**config.mk**
```make
export PLATFORM = ihp-sg13g2
export DESIGN_NAME = alu_rs
export DESIGN_NICKNAME = d
export VERILOG_FILES = /design/src/rtl/cpu_pkg.sv /design/src/rtl/rs_prio_enc.sv /design/src/rtl/alu_rs.sv
export SDC_FILE = /design/constraint.sdc
export NUM_CORES = 1
export LEC_CHECK = 0
export BUFFER_PORTS_ARGS = -buffer_cell sg13g2_buf_4
export CORE_UTILIZATION = 45
export CTS_BUF_LIST = sg13g2_buf_4 sg13g2_buf_8
export DETAILED_ROUTE_END_ITERATION = 16
export SYNTH_ARGS = -nofsm -noshare
export SYNTH_HDL_FRONTEND = slang
export SYNTH_SLANG_ARGS = --single-unit
```
**constraint.sdc**
```tcl
create_clock -name clk -period 3.9 [get_ports clk]
set_input_delay 0 -clock clk [delete_from_list [all_inputs] [get_ports clk]]
set_output_delay 0 -clock clk [all_outputs]
set_load 0.02 [all_outputs]
```
**src/rtl/cpu_pkg.sv**
```systemverilog
// Shared CPU definitions: ALU opcodes, default datapath sizes and the
// reservation-station entry layout used by the execution units.
package cpu_pkg;

  localparam int DEF_RS_SIZE    = 4;
  localparam int DEF_REG_BIT    = 5;
  localparam int DEF_DATA_WIDTH = 32;

  typedef enum logic [2:0] {
    ALU_ADD = 3'd0,
    ALU_SUB = 3'd1,
    ALU_AND = 3'd2,
    ALU_OR  = 3'd3,
    ALU_XOR = 3'd4,
    ALU_SLL = 3'd5,
    ALU_SRL = 3'd6,
    ALU_SLT = 3'd7
  } alu_op_e;

  // Entry layout at the default sizes; parameterised stations mirror it.
  typedef struct packed {
    logic                      busy;
    alu_op_e                   op;
    logic [DEF_DATA_WIDTH-1:0] vj;
    logic [DEF_DATA_WIDTH-1:0] vk;
    logic                      qj_busy;
    logic                      qk_busy;
    logic [DEF_REG_BIT-1:0]    qj;
    logic [DEF_REG_BIT-1:0]    qk;
    logic [DEF_REG_BIT-1:0]    dest;
  } rs_entry_t;

endpackage

```
**src/rtl/rs_prio_enc.sv**
```systemverilog
// Lowest-index-wins priority encoder: returns the index of the first set
// request bit and whether any bit was set.
module rs_prio_enc #(
  parameter int N = 4,
  parameter int W = 2
) (
  input  logic [N-1:0] req,
  output logic [W-1:0] idx,
  output logic         valid
);

  always_comb begin
    idx   = '0;
    valid = |req;
    for (int i = N - 1; i >= 0; i--) begin
      if (req[i]) idx = W'(i);
    end
  end

endmodule

```
**src/rtl/alu_rs.sv**
```systemverilog
// ALU reservation station: holds issued ops until both operands arrive
// (directly or via CDB snoop), then dispatches one ready op per cycle.
module alu_rs
  import cpu_pkg::*;
#(
  parameter int RS_SIZE    = DEF_RS_SIZE,
  parameter int REG_BIT    = DEF_REG_BIT,
  parameter int DATA_WIDTH = DEF_DATA_WIDTH
) (
  input  logic                  clk,
  input  logic                  rst,
  input  logic                  flush,
  input  logic                  issue_en,
  input  alu_op_e               issue_op,
  input  logic [DATA_WIDTH-1:0] issue_vj,
  input  logic [DATA_WIDTH-1:0] issue_vk,
  input  logic                  issue_qj_busy,
  input  logic                  issue_qk_busy,
  input  logic [REG_BIT-1:0]    issue_qj,
  input  logic [REG_BIT-1:0]    issue_qk,
  input  logic [REG_BIT-1:0]    issue_dest,
  output logic                  rs_full,
  input  logic                  cdb_en,
  input  logic [REG_BIT-1:0]    cdb_tag,
  input  logic [DATA_WIDTH-1:0] cdb_data,
  output logic                  alu_en,
  output alu_op_e               alu_ins_type,
  output logic [DATA_WIDTH-1:0] alu_lhs,
  output logic [DATA_WIDTH-1:0] alu_rhs,
  output logic [REG_BIT-1:0]    alu_dest
);

  localparam int IDX_W = $clog2(RS_SIZE);

  typedef struct packed {
    logic                  busy;
    alu_op_e               op;
    logic [DATA_WIDTH-1:0] vj;
    logic [DATA_WIDTH-1:0] vk;
    logic                  qj_busy;
    logic                  qk_busy;
    logic [REG_BIT-1:0]    qj;
    logic [REG_BIT-1:0]    qk;
    logic [REG_BIT-1:0]    dest;
  } entry_t;

  entry_t ent_reg  [RS_SIZE];
  entry_t ent_next [RS_SIZE];
  entry_t issue_entry;

  logic [RS_SIZE-1:0] busy_vec;
  logic [RS_SIZE-1:0] ready_now;
  logic [RS_SIZE-1:0] ready_reg;
  logic [IDX_W-1:0]   alloc_idx;
  logic               alloc_valid;
  logic [IDX_W-1:0]   sel_idx;
  logic               sel_valid;
  logic               do_issue;

  logic                  alu_en_reg;
  alu_op_e               alu_op_reg;
  logic [DATA_WIDTH-1:0] alu_lhs_reg;
  logic [DATA_WIDTH-1:0] alu_rhs_reg;
  logic [REG_BIT-1:0]    alu_dest_reg;

  genvar gi;
  generate
    for (gi = 0; gi < RS_SIZE; gi++) begin : g_flags
      assign busy_vec[gi]  = ent_reg[gi].busy;
      assign ready_now[gi] = ent_reg[gi].busy & ~ent_reg[gi].qj_busy & ~ent_reg[gi].qk_busy;
    end
  endgenerate

  assign rs_full  = &busy_vec;
  assign do_issue = issue_en & ~rs_full & ~flush & alloc_valid;

  rs_prio_enc #(.N(RS_SIZE), .W(IDX_W)) u_alloc_enc (
    .req   (~busy_vec),
    .idx   (alloc_idx),
    .valid (alloc_valid)
  );

  // Selection uses last cycle's readiness, masked by current busy so an entry
  // dispatched on the previous edge cannot be picked twice.
  rs_prio_enc #(.N(RS_SIZE), .W(IDX_W)) u_sel_enc (
    .req   (ready_reg & busy_vec),
    .idx   (sel_idx),
    .valid (sel_valid)
  );

  always_comb begin
    issue_entry         = '0;
    issue_entry.busy    = 1'b1;
    issue_entry.op      = issue_op;
    issue_entry.vj      = issue_vj;
    issue_entry.vk      = issue_vk;
    issue_entry.qj_busy = issue_qj_busy;
    issue_entry.qk_busy = issue_qk_busy;
    issue_entry.qj      = issue_qj;
    issue_entry.qk      = issue_qk;
    issue_entry.dest    = issue_dest;
    if (cdb_en && issue_qj_busy && issue_qj == cdb_tag) begin
      issue_entry.vj      = cdb_data;
      issue_entry.qj_busy = 1'b0;
    end
    if (cdb_en && issue_qk_busy && issue_qk == cdb_tag) begin
      issue_entry.vk      = cdb_data;
      issue_entry.qk_busy = 1'b0;
    end
  end

  generate
    for (gi = 0; gi < RS_SIZE; gi++) begin : g_entry
      always_comb begin
        ent_next[gi] = ent_reg[gi];
        if (ent_reg[gi].busy && cdb_en) begin
          if (ent_reg[gi].qj_busy && ent_reg[gi].qj == cdb_tag) begin
            ent_next[gi].vj      = cdb_data;
            ent_next[gi].qj_busy = 1'b0;
          end
          if (ent_reg[gi].qk_busy && ent_reg[gi].qk == cdb_tag) begin
            ent_next[gi].vk      = cdb_data;
            ent_next[gi].qk_busy = 1'b0;
          end
        end
        if (sel_valid && sel_idx == IDX_W'(gi)) ent_next[gi].busy = 1'b0;
        if (do_issue && alloc_idx == IDX_W'(gi)) ent_next[gi] = issue_entry;
        if (flush) ent_next[gi].busy = 1'b0;
      end
    end
  endgenerate

  always_ff @(posedge clk) begin
    if (!rst) begin
      for (int i = 0; i < RS_SIZE; i++) ent_reg[i].busy <= 1'b0;
      ready_reg    <= '0;
      alu_en_reg   <= 1'b0;
      alu_op_reg   <= ALU_ADD;
      alu_lhs_reg  <= '0;
      alu_rhs_reg  <= '0;
      alu_dest_reg <= '0;
    end else begin
      for (int i = 0; i < RS_SIZE; i++) ent_reg[i] <= ent_next[i];
      ready_reg  <= flush ? '0 : ready_now;
      alu_en_reg <= sel_valid & ~flush;
      if (sel_valid && !flush) begin
        alu_op_reg   <= ent_reg[sel_idx].op;
        alu_lhs_reg  <= ent_reg[sel_idx].vj;
        alu_rhs_reg  <= ent_reg[sel_idx].vk;
        alu_dest_reg <= ent_reg[sel_idx].dest;
      end
    end
  end

  assign alu_en       = alu_en_reg;
  assign alu_ins_type = alu_op_reg;
  assign alu_lhs      = alu_lhs_reg;
  assign alu_rhs      = alu_rhs_reg;
  assign alu_dest     = alu_dest_reg;

endmodule

```
# [Word level (Yosys, flattened, before mapping)]
# Memories as Yosys holds them, arrays and structs flattened. A register that Yosys moved wholly into a read port is not among the register bits.
# Cells that the tools add are included.
[totals] regBits=5 latch_bits=0 ram_bits=340 rom_bits=0 inputBits=126 word_cells=131 mem_count=1
[mem_list] memory="ent_reg" words=4 word_bits=85 rd=5 rd_clocked_by_memory_dff=1 wr=4 line="alu_rs.sv:47" rtl="entry_t ent_reg [RS_SIZE];"
[op_classes] addsub=0 n_mul=0 div=0 n_lt_le_gt_ge=0 n_eq_ne=16 shift=0 n_mux=50 bitwise=29 reduce_logical=33
[op_table] operator="two-way mux 85 bit" count=4
[op_table] operator="two-way mux 32 bit" count=10
[op_table] operator="two-way mux 66 bit" count=4
[op_table] operator="== test 5 bit" count=10
[op_table] operator="logical AND 1 bit" count=25
[op_table] operator="two-way mux 1 bit" count=24
[op_table] operator="two-way mux 2 bit" count=8
[op_table] operator="AND 1 bit" count=12
[op_table] operator="NOT 1 bit" count=11
[op_table] operator="== test 2 bit, second input constant" count=4
[op_table] operator="OR reduction 4 bit" count=2
[op_table] operator="AND 4 bit" count=1
[op_table] operator="== test 2 x 1 -> 1 bit, second input constant" count=2
[op_table] operator="zero test 2 bit" count=2
[op_table] operator="NOT 4 bit" count=1
[op_table] operator="bitwise OR 1 bit" count=4
[op_table] operator="AND reduction 4 bit" count=1
[op_table] operator="zero test 1 bit" count=2
[op_table] operator="OR reduction 2 bit" count=1

# [Longest topological paths before layout]
# Gate-level depths: netlist of the first run.
# An unclocked memory read counts as a cell.
[logic_depth] ltp_word=12 ltp_mapped=11 mapped_depth_nobuf=5

# [By module]
# A second synthesis of the first run with hierarchy kept.
[hier_totals] hier_cells=1975 area_unflattened_um2=39321.7
[modules_own_cells] module="alu_rs" instances=1 cells_per_inst=1963 area_each_um2=39198.3
[modules_own_cells] module="rs_prio_enc" instances=2 cells_per_inst=6 area_each_um2=61.7

# [Worst setup path before layout of the first run]
# OpenSTA, ideal clock, no wires.
[synth_timing] path_kind="reg2reg" start="memory ent_reg[0][84] (netlist name)" end="memory ent_reg[3][19] (netlist name)" t_arrival_ns=1.245 setup_slack_ns=2.533 stages_incl_launch_ff=12 n_path_buf=6 cell_sequence="dfrbpq_1 -> buf_8 -> nand3b_1 -> buf_4 -> or4_1 -> buf_4 -> or2_1 -> buf_2 -> o21ai_1 -> buf_8 -> buf_16 -> mux2_1"
[synth_lines] item="start, declared" line="alu_rs.sv:47"

==> flow_metrics.py, run 1 <==
metrics = {
    "routing": {
        "ant_nets": 0,
        "via_per_inst": 5.903,
        "wl_per_cell_um": 29.43,
        "drt-initial-drc-count": 944,
        "vias": 17570,
        "drtPass1Iterations": 5,
        "drt-total-wl_um": 87590,
        "drc": 0,
    },
    "layout": {
        "antennaDiodeCount": 0,
        "nFillCells": 4581,
        "drive_above_1_share_pct": 9.274,
        "area_growth_pct": 23.54,
        "largest_reg_flops": 340,
        "nNetsFinal": 3099,
    },
    "timing": {
        "min_period_over_period_pct": 70.41,
        "worst_pin_slew_ns": 0.7926,
        "fmax_mhz": 364.2,
        "slew_headroom_pct": 68.39,
        "fin_ws_ns": 1.154,
        "skew_ns": 0.01411,
        "finalSetupTns_ns": 0,
        "final_max_slew_viol_count": 0,
        "drv_fanout": 0,
        "setup_viol": 0,
        "fin_crit_ns": 2.746,
        "rsz0062_at_grt": "false",
        "hold_viol": 0,
    },
    "placement": {
        "portBuffers": 199,
        "place.gp.congestion": 0.4952,
        "place_hpwl_um": 67520,
        "dpl_worst_slack_ns": 1.558,
    },
    "yosys": {
        "synth_seq_cells": 417,
        "netlist_area_um2": 38800,
        "avgSynthCellArea_um2": 18.16,
        "yosys.cell_types.count": 35,
        "yosysWarnings": 1,
        "netlist_instances": 2137,
        "ys_seq_area_share_pct": 52.66,
    },
    "global_route": {
        "grt_pass1_wl_um": 133300,
        "grt.metal4_usage_pct": 0.2907,
        "grt_max_degree": 9,
        "grt_use_metal2_pct": 25.21,
        "antenna_found_initial": 0,
        "overflow": 0,
        "grt_pass1_vias": 18050,
        "grt_util_metal3_pct": 17.27,
        "grt_usage_pct": 10.51,
        "busiest_layer": "Metal2",
    },
    "power": {
        "swShare_pct": 16.93,
        "p_leak_uw": 2.648,
        "clock_power_share_pct": 25.0,
        "switching_power_uw": 1574,
        "combinationalPowerShare_pct": 8.1,
        "p_per_area_nw_per_um2": 194.0,
        "seqPwrFrac_pct": 66.8,
        "p_int_uw": 7723,
        "ir_drop_uv": 5175,
    },
    "clock_tree": {
        "insertion_delay_ns": 0.34,
        "cts_tree": "built",
        "clockBufferDepth": 3,
        "clkSinkCount": 417,
        "clockRootBuffer": "buf_8",
        "ctsHtreeMaxLevel": 3,
        "cts_buffers": 62,
        "clk_pin_slew_ns": 0.04,
        "ctsResizeCount": 0,
    },
    "floorplanning": {
        "io_pins": 200,
        "coreArea_um2": 85360,
        "tap_cells": 0,
        "dieHeight_um": 328.6,
        "die_area_um2": 108000,
        "start_util_pct": 45.45,
        "rows": 77,
        "fp.dieW_um": 328.6,
    },
    "flow_run": {
        "cap_violations": 0,
    },
    "critical_path": {
        "startpoint_type": "flip-flop",
        "crit_path_max_fanout": 8,
        "setup.worst_path.end_class": "flip-flop",
        "path_class": "reg2reg",
        "worstPathArrival_ns": 2.96,
        "required_ns": 4.11,
    },
    "min_path": {
        "hold_path.class": "in2reg",
    },
    "status": {
        "status": "finished, final reports clean",
    },
}
## layout by cell type (no fill, tap or decap), drive strengths merged
| master | n |
|---|---|
| a21o | 2 |
| a21oi | 347 |
| a221oi | 72 |
| a22oi | 194 |
| and2 | 73 |
| and3 | 1 |
| and4 | 1 |
| buf | 487 |
| dfrbpq | 417 |
| dlygate4sd3 | 161 |
| inv | 200 |
| mux2 | 206 |
| nand2 | 23 |
| nand2b | 194 |
| nand3 | 7 |
| nand3b | 2 |
| nand4 | 4 |
| nor2 | 7 |
| nor2b | 1 |
| nor3 | 10 |
| nor4 | 14 |
| o21ai | 84 |
| or2 | 1 |
| or4 | 1 |
| tiehi | 417 |
| xnor2 | 10 |
| xor2 | 40 |
## path summary, 6_finish.rpt
| path | startpoint | to | slack, ns | cells past startpoint |
|---|---|---|---|---|
| hold / removal | rst | ent_reg[2][84] | 0.06 | 4 |
| setup reg to reg | ent_reg[0][84] | ent_reg[2][34] | 1.15 | 10 |
| hold reg to reg | ent_reg[2][37] | ent_reg[2][37] | 0.30 | 2 |
| setup / recovery | ent_reg[0][84] | ent_reg[2][34] | 1.15 | 10 |
## critical path, stage by stage (launching register included)
cell,delay (ns)
dfrbpq_1,0.18
nand3b_1,0.27
nor4_2,0.58
a21oi_1,0.35
buf_1,0.19
buf_1,0.17
buf_1,0.18
buf_1,0.15
a21oi_1,0.10
a22oi_1,0.07
dlygate4sd3_1,0.39
## cell usage after synthesis
| master | instances | area, um2 |
|---|---|---|
| a21o_1 | 2 | 25.40 |
| a21oi_1 | 346 | 3139 |
| a21oi_2 | 1 | 14.52 |
| a221oi_1 | 72 | 1045 |
| a22oi_1 | 194 | 2105 |
| and2_1 | 73 | 662.3 |
| and3_1 | 1 | 12.70 |
| and4_1 | 1 | 14.52 |
| buf_1 | 112 | 812.9 |
| buf_16 | 6 | 272.2 |
| buf_2 | 39 | 353.8 |
| buf_4 | 54 | 783.8 |
| buf_8 | 16 | 377.4 |
| dfrbpq_1 | 417 | 20430 |
| inv_1 | 198 | 1078 |
| mux2_1 | 206 | 3738 |
| nand2_1 | 22 | 159.7 |
| nand2_2 | 1 | 10.89 |
| nand2b_1 | 194 | 1760 |
| nand3_1 | 7 | 63.50 |
| nand3b_1 | 2 | 25.40 |
| nand4_1 | 4 | 43.55 |
| nor2_1 | 6 | 43.55 |
| nor2_2 | 1 | 10.89 |
| nor2b_1 | 1 | 9.072 |
| nor3_1 | 9 | 81.65 |
| nor3_2 | 1 | 16.33 |
| nor4_1 | 11 | 119.8 |
| nor4_2 | 3 | 65.32 |
| o21ai_1 | 84 | 762.0 |
| or2_1 | 1 | 9.072 |
| or4_1 | 1 | 14.52 |
| tiehi | 1 | 7.258 |
| xnor2_1 | 10 | 145.2 |
| xor2_1 | 40 | 580.6 |
## per-stage QoR
step	instances	power, uW	hold WS (ns)	area, um2	util (%)
2_1_floorplan	2553	6630	0.1176	41820	-
3_3_place_gp	2748	6828	0.1998	43750	51.25
3_5_place_dp	2748	6858	0.2053	43750	51.25
4_1_cts	2976	9309	0.01581	47930	56.15
5_1_grt	2976	9574	0.03767	47930	56.15
6_report	2976	9300	0.06191	47930	56.15
## what timing repair did
item | 4_1_cts | 5_1_grt
setup buffers | 0 | 0
hold buffers | 161 | 0
endpoints found under the hold margin | 345 | 0
## layer usage
| metal | vias to the layer above | wire length, um | share of wire (%) |
|---|---|---|---|
| Metal5 | - | 84 | 0.096 |
| Metal4 | 13 | 2823 | 3.2 |
| Metal3 | 430 | 39590 | 45 |
| Metal2 | 8085 | 45100 | 51 |
| Metal1 | 9039 | - | - |
## layout make-up
type | count | area, um2 | share of cell area [%]
tie | 417 | 3026 | 6.314
multi-input combinational | 1294 | 14680 | 30.64
inverter | 198 | 1078 | 2.249
clock buffer | 65 | 1533 | 3.199
timing repair buffer | 583 | 7158 | 14.93
clock inverter | 2 | 23.59 | 0.04921
sequential | 417 | 20430 | 42.62
## power by group through the flow
| stage | clock network (uW) | registers, uW | logic [uW] |
|---|---|---|---|
| finish | 2330 | 6220 | 758 |
| CTS | 2350 | 6220 | 741 |
| floorplan | 0 | 6220 | 407 |
| global placement | 0 | 6260 | 567 |
| detailed placement | 0 | 6270 | 586 |
| global route | 2500 | 6240 | 838 |
## cell families after synthesis
kind of cell | Yosys count | synth area share [%]
xor+xnor | 50 | 1.871
simple gates | 339 | 8.050
other cells | 1 | 0.01871
mux | 206 | 9.636
flops | 417 | 52.66
buf+inv | 425 | 9.481
compound gates | 699 | 18.28
Note: power is estimated with default switching activity, not from simulation.
==> run 2, diff against run 1 <==
==> constraint.sdc (replaced) <==
create_clock -name clk -period 2.8 [get_ports clk]
set_input_delay 0 -clock clk [delete_from_list [all_inputs] [get_ports clk]]
set_output_delay 0 -clock clk [all_outputs]
set_load 0.02 [all_outputs]
==> run 2 against run 1 <==
Die area unchanged. Setup slack worse by 0.64 ns. Flip-flop and latch count unchanged. Sequential power up 39%. Largest power group unchanged. Highest routed layer unchanged.
==> flow_metrics.py, run 2 (synthesis gave the netlist of run 1 again) <==
metrics = {
    "clock_tree": {
        "clockRootBuffer": "buf_8",
        "cts_buffers": 62,
        "ctsHtreeMaxLevel": 3,
        "cts_tree": "built",
        "clockBufferDepth": 3,
        "clkSinkCount": 417,
        "insertion_delay_ns": 0.33,
        "clk_pin_slew_ns": 0.03,
        "cts_setup_buffers": 0,
    },
    "global_route": {
        "busiest_layer": "Metal2",
        "grt.metal4_usage_pct": 0.1768,
        "grt_pass1_vias": 18100,
        "grt_max_degree": 9,
        "grt_util_metal3_pct": 16.73,
        "overflow": 0,
        "grt_usage_pct": 10.51,
        "antenna_found_initial": 0,
        "grt_use_metal2_pct": 25.97,
        "grt_pass1_wl_um": 133500,
    },
    "floorplanning": {
        "rows": 77,
        "tap_cells": 0,
        "die_area_um2": 108000,
        "start_util_pct": 45.45,
        "dieHeight_um": 328.6,
        "fp.dieW_um": 328.6,
        "io_pins": 200,
        "coreArea_um2": 85360,
    },
    "placement": {
        "place.gp.congestion": 0.4958,
        "place_area_um2": 43970,
        "place_hpwl_um": 67980,
        "portBuffers": 199,
    },
    "timing": {
        "skew_ns": 0.01171,
        "slew_headroom_pct": 70.93,
        "rsz0062_at_grt": "false",
        "final_max_slew_viol_count": 0,
        "fmax_mhz": 438.0,
        "worst_pin_slew_ns": 0.7289,
        "fin_crit_ns": 2.283,
        "drv_fanout": 0,
        "min_period_over_period_pct": 81.54,
        "finalSetupTns_ns": 0,
        "setup_viol": 0,
        "hold_viol": 0,
    },
    "status": {
        "status": "finished, final reports clean",
    },
    "routing": {
        "drt-total-wl_um": 88060,
        "ant_nets": 0,
        "drc": 0,
        "drt-initial-drc-count": 1075,
        "via_per_inst": 5.870,
        "drtPass1Iterations": 5,
        "vias": 17600,
        "wl_per_cell_um": 29.36,
    },
    "critical_path": {
        "path_class": "in2reg",
        "worstPathArrival_ns": 2.49,
        "crit_path_max_fanout": 8,
        "startpoint_type": "input port",
        "required_ns": 3.01,
        "setup.worst_path.end_class": "flip-flop",
    },
    "flow_run": {
        "cap_violations": 0,
    },
    "layout": {
        "nFillCells": 4539,
        "final_cell_mix": "dfrbpq_1, tiehi, a21oi_1",
        "nNetsFinal": 3122,
        "antennaDiodeCount": 0,
        "area_growth_pct": 24.13,
        "largest_reg_flops": 340,
        "drive_above_1_share_pct": 9.803,
        "design_area_um2": 48160,
    },
    "power": {
        "p_leak_uw": 2.642,
        "p_per_area_nw_per_um2": 268.9,
        "ir_drop_uv": 5398,
    },
    "min_path": {
        "hold_path.class": "in2reg",
    },
}
[run 2: cell count changes in the layout (fill, tap and decap cells not counted)]
cell | previous run | this run
buf_4 | 199 | 207
buf_8 | 66 | 65
buf_1 | 219 | 224
buf_2 | 3 | 14
[run 2: critical path, cell delays in order]
cell,delay [ns]
dlygate4sd3_1,0.36
buf_4,0.09
xor2_1,0.11
nor4_2,0.35
a21oi_1,0.53
buf_2,0.28
buf_1,0.16
nand2b_1,0.11
a22oi_1,0.10
dlygate4sd3_1,0.39
[run 2: area by class of cell]
class	instances	area (um2)	share of cell area [%]
sequential	417	20430	42.42
multi-input combinational	1294	14680	30.49
timing repair buffer	606	7386	15.34
tie	417	3026	6.284
clock buffer	65	1533	3.184
inverter	198	1078	2.238
clock inverter	2	23.59	0.04898
[run 2: final timing paths]
| path | end | from | slack [ns] | depth (start not counted) |
|---|---|---|---|---|
| worst max-delay path | ent_reg[0][77] | issue_qj[4] | 0.52 | 10 |
| worst max register to register | ent_reg[0][77] | ent_reg[0][84] | 0.53 | 9 |
| worst min register to register | ent_reg[0][75] | ent_reg[0][75] | 0.30 | 2 |
| worst min-delay path | ent_reg[0][15] | rst | 0.1 | 3 |
[run 2: what timing repair did]
action / CTS / global route
resized for setup: 0 / 0
hold buffers: 161 / 0
endpoints found under the hold margin: 344 / 0
[run 2: where the power goes]
part	internal, uW	total, uW	switching, uW
clock	1720	3240	1520
combinational	561	1050	489
sequential	8480	8660	180
[run 2: stage by stage]
stage	setup slack [ns]	hold WS, ns	total power [uW]	std cells	util, %
final	0.5169	0.09976	12950	2999	56.42
after detailed placement	0.7946	0.1999	9551	2771	51.51
after global routing	0.3637	0.07275	13320	2999	56.42
after floorplan	1.433	0.1176	9235	2553	-
after CTS	0.5705	0.05446	12950	2999	56.42
after global placement	0.7542	0.1935	9510	2771	51.51
[run 2: per-layer routing]
| metal | up-vias | wire length [um] | part of all wire, % |
|---|---|---|---|
| Metal4 | 5 | 2744 | 3.1 |
| Metal5 | - | 32 | 0.036 |
| Metal2 | 8069 | 46380 | 53 |
| Metal3 | 446 | 38910 | 44 |
| Metal1 | 9083 | - | - |
==> run 3, diff against run 2 <==
--- a/config.mk
+++ b/config.mk
@@ -5,10 +5,12 @@
 export SDC_FILE = /design/constraint.sdc
 export NUM_CORES = 1
 export LEC_CHECK = 0
+export ABC_AREA = 1
 export BUFFER_PORTS_ARGS = -buffer_cell sg13g2_buf_4
 export CORE_UTILIZATION = 45
 export CTS_BUF_LIST = sg13g2_buf_4 sg13g2_buf_8
 export DETAILED_ROUTE_END_ITERATION = 16
+export PLACE_DENSITY = 0.66
 export SYNTH_ARGS = -nofsm -noshare
 export SYNTH_HDL_FRONTEND = slang
 export SYNTH_SLANG_ARGS = --single-unit
==> constraint.sdc (replaced) <==
create_clock -name clk -period 2.1 [get_ports clk]
set_input_delay 0 -clock clk [delete_from_list [all_inputs] [get_ports clk]]
set_output_delay 0 -clock clk [all_outputs]
set_load 0.02 [all_outputs]
==> run 3 against run 2 <==
Sequential power is 39% higher. Setup slack worse by 0.30 ns. Critical path depth stayed put. Non-clock buffer count is 2 lower. Clock skew is 0.011 ns higher. Global-route usage is 1.4 points higher. Clock power is 35% higher. Sequential share of layout area is 2.8 points lower. Cell area is 7.1% higher. Largest power group unchanged. Highest routed layer unchanged.
==> flow_metrics.py, run 3 <==
metrics = {
    "critical_path": {
        "required_ns": 2.31,
        "path_common_cell": "nand2_2",
        "timing.rr.start": "ent_reg[0][84]",
        "slowest_delay_ns": 0.26,
        "reg2reg_slack_ns": 0.22,
        "startpoint_type": "flip-flop",
        "reg2reg_depth": 10,
        "path_class": "reg2reg",
        "slowest_stage": "dfrbpq_1",
        "rr_endpoint": "ent_reg[3][25]",
        "path_cells": "nand2_2 -> nor2_2 -> nand2_2 -> nor2_2 -> nand2_2 -> nand2_1 -> buf_2 -> buf_2 -> nor2_1 -> a21oi_1",
        "worstPathArrival_ns": 2.09,
        "crit_path_max_fanout": 8,
        "setup.worst_path.end_class": "flip-flop",
    },
    "floorplanning": {
        "coreArea_um2": 97010,
        "io_pins": 200,
        "start_util_pct": 45.56,
        "rows": 82,
        "die_area_um2": 121400,
        "dieHeight_um": 348.4,
        "fp.dieW_um": 348.4,
        "tap_cells": 0,
    },
    "routing": {
        "metal4_length_um": 4725,
        "drt-total-wl_um": 111800,
        "drtPass1Iterations": 6,
        "wl_per_cell_um": 28.95,
        "wl_metal3_um": 51570,
        "via_per_inst": 5.787,
        "ant_nets": 0,
        "vias": 22350,
        "drt-initial-drc-count": 1280,
        "drc": 0,
        "wl_metal2_um": 55310,
    },
    "timing": {
        "skew_ns": 0.02247,
        "final_max_slew_viol_count": 0,
        "fin_crit_ns": 1.884,
        "setup_viol": 0,
        "drv_fanout": 0,
        "fmax_mhz": 530.7,
        "whs_ns": 0.02218,
        "finalSetupTns_ns": 0,
        "rsz0062_at_grt": "false",
        "worst_pin_slew_ns": 0.5748,
        "min_period_over_period_pct": 89.72,
        "slew_headroom_pct": 77.08,
        "hold_viol": 0,
    },
    "layout": {
        "design_area_um2": 51570,
        "final_cell_mix": "nor2_1, a21oi_1, dfrbpq_1, tiehi, nand3_1",
        "antennaDiodeCount": 0,
        "nNetsFinal": 3984,
        "fin_cells": 3862,
        "layout_commonest_cell": "nor2_1",
        "drive_above_1_share_pct": 10.59,
        "area_growth_pct": 16.67,
        "nFillCells": 5753,
        "largest_reg_flops": 340,
    },
    "yosys": {
        "synth_seq_cells": 417,
        "synth_compound_area_share_pct": 12.42,
        "synth.most_common_cell": "nor2_1",
        "synth_comb_area_leader": "simple AND/OR/NAND/NOR gates",
        "avgSynthCellArea_um2": 14.35,
        "netlist_instances": 3079,
        "yosysTopAreaCellShare_pct": 46.22,
        "yosysWarnings": 1,
        "synth_flop_cell": "dfrbpq_1",
        "synth_xor_xnor_area_share_pct": 0.5912,
        "yosys.cell_types.count": 28,
        "yosys-top-cells-count": "nor2_1, a21oi_1, dfrbpq_1, nand3_1, nand2_1",
        "ys_seq_area_share_pct": 46.22,
        "synthSimpleGateAreaFrac_pct": 28.67,
        "netlist_area_um2": 44200,
        "yosys.area.top_type": "dfrbpq_1",
        "yosys-top-cells-area": "dfrbpq_1, a21oi_1, nor2_1",
        "synth.area.mux_share_pct": 1.232,
    },
    "min_path": {
        "hold_path.class": "in2reg",
        "min_to": "ent_reg[1][31]",
        "whs_path_depth": 5,
        "hp-start": "issue_vk[14]",
    },
    "clock_tree": {
        "clk_pin_slew_ns": 0.03,
        "cts_buffers": 62,
        "ctsHtreeMaxLevel": 3,
        "ctsResizeCount": 0,
        "cts_tree": "built",
        "clockRootBuffer": "buf_8",
        "clockBufferDepth": 3,
        "clkSinkCount": 417,
        "holdBufCountCts": 77,
        "insertion_delay_ns": 0.35,
        "cts_setup_buffers": 0,
    },
    "placement": {
        "portBuffers": 199,
        "place_hpwl_um": 88980,
        "place_area_um2": 48750,
        "place.gp.congestion": 0.5034,
        "dp_cells": 3717,
    },
    "flow_run": {
        "cap_violations": 0,
    },
    "global_route": {
        "grt_usage_pct": 11.86,
        "grt_max_degree": 9,
        "grt_pass1_vias": 22920,
        "overflow": 0,
        "grt_pass1_wl_um": 167100,
        "antenna_found_initial": 0,
    },
    "status": {
        "status": "finished, final reports clean",
    },
    "power": {
        "p_leak_uw": 3.047,
        "ir_drop_uv": 6495,
        "p_per_area_nw_per_um2": 351.1,
    },
}
run 3: power breakdown:
part | internal, uW | switching [uW]
Sequential | 11700 | 279
Combinational | 816 | 906
Clock | 2290 | 2080
Total | 14800 | 3270
run 3: cell families (layout without fill, tap and decap cells):
family / after synthesis / after routing
multiplexers: 30 / 30
buffers and inverters: 466 / 833
flip-flops: 417 / 417
AND/OR/NAND/NOR: 1542 / 1542
XOR/XNOR: 18 / 18
other: 1 / 417
AO/OA/AOI/OAI: 605 / 605
run 3: routing by layer:
| metal | part of all wire (%) | track usage (%) | vias to the layer above |
|---|---|---|---|
| Metal5 | 0.18 | 0.03374 | - |
| Metal4 | 4.2 | 0.5169 | 30 |
| Metal3 | 46 | 19.87 | 636 |
| Metal2 | 49 | 27.73 | 10130 |
| Metal1 | - | - | 11560 |
run 3: stage by stage:
step                      power [uW]  util, %  setup WS (ns)
after floorplan                13180        -         0.9697
after global placement         13680    50.26         0.2999
after detailed placement       13710    50.26         0.3013
after CTS                      18080    53.16         0.2792
after global routing           18660    53.16         0.1194
final                          18110    53.16         0.2159
run 3: cell type report:
class	count	area (um2)	share of cell area (%)
clock buffer	65	1533	2.973
sequential	417	20430	39.62
clock inverter	3	23.59	0.04574
timing repair buffer	604	6657	12.91
multi-input combinational	2195	18960	36.78
tie	417	3026	5.869
inverter	161	932.6	1.809
run 3: worst max-delay path: cells and delay by family (launching register included):
family / cells / cell delay [ns]
AND/OR/NAND/NOR: 7 / 1.05
flip-flops: 1 / 0.26
AO/OA/AOI/OAI: 1 / 0.07
buffers and inverters: 2 / 0.39
run 3: how the worst max path moves through the flow:
stage,start,endpoint,slack (ns),depth (start not counted)
after floorplan,ent_reg[0][84],ent_reg[2][16],0.97,13
after global placement,cdb_tag[2],ent_reg[2][60],0.30,11
after detailed placement,ent_reg[0][84],ent_reg[3][27],0.30,10
after CTS,ent_reg[0][84],ent_reg[3][27],0.28,10
after global routing,ent_reg[0][84],ent_reg[3][27],0.12,10
final,ent_reg[0][84],ent_reg[3][25],0.22,10
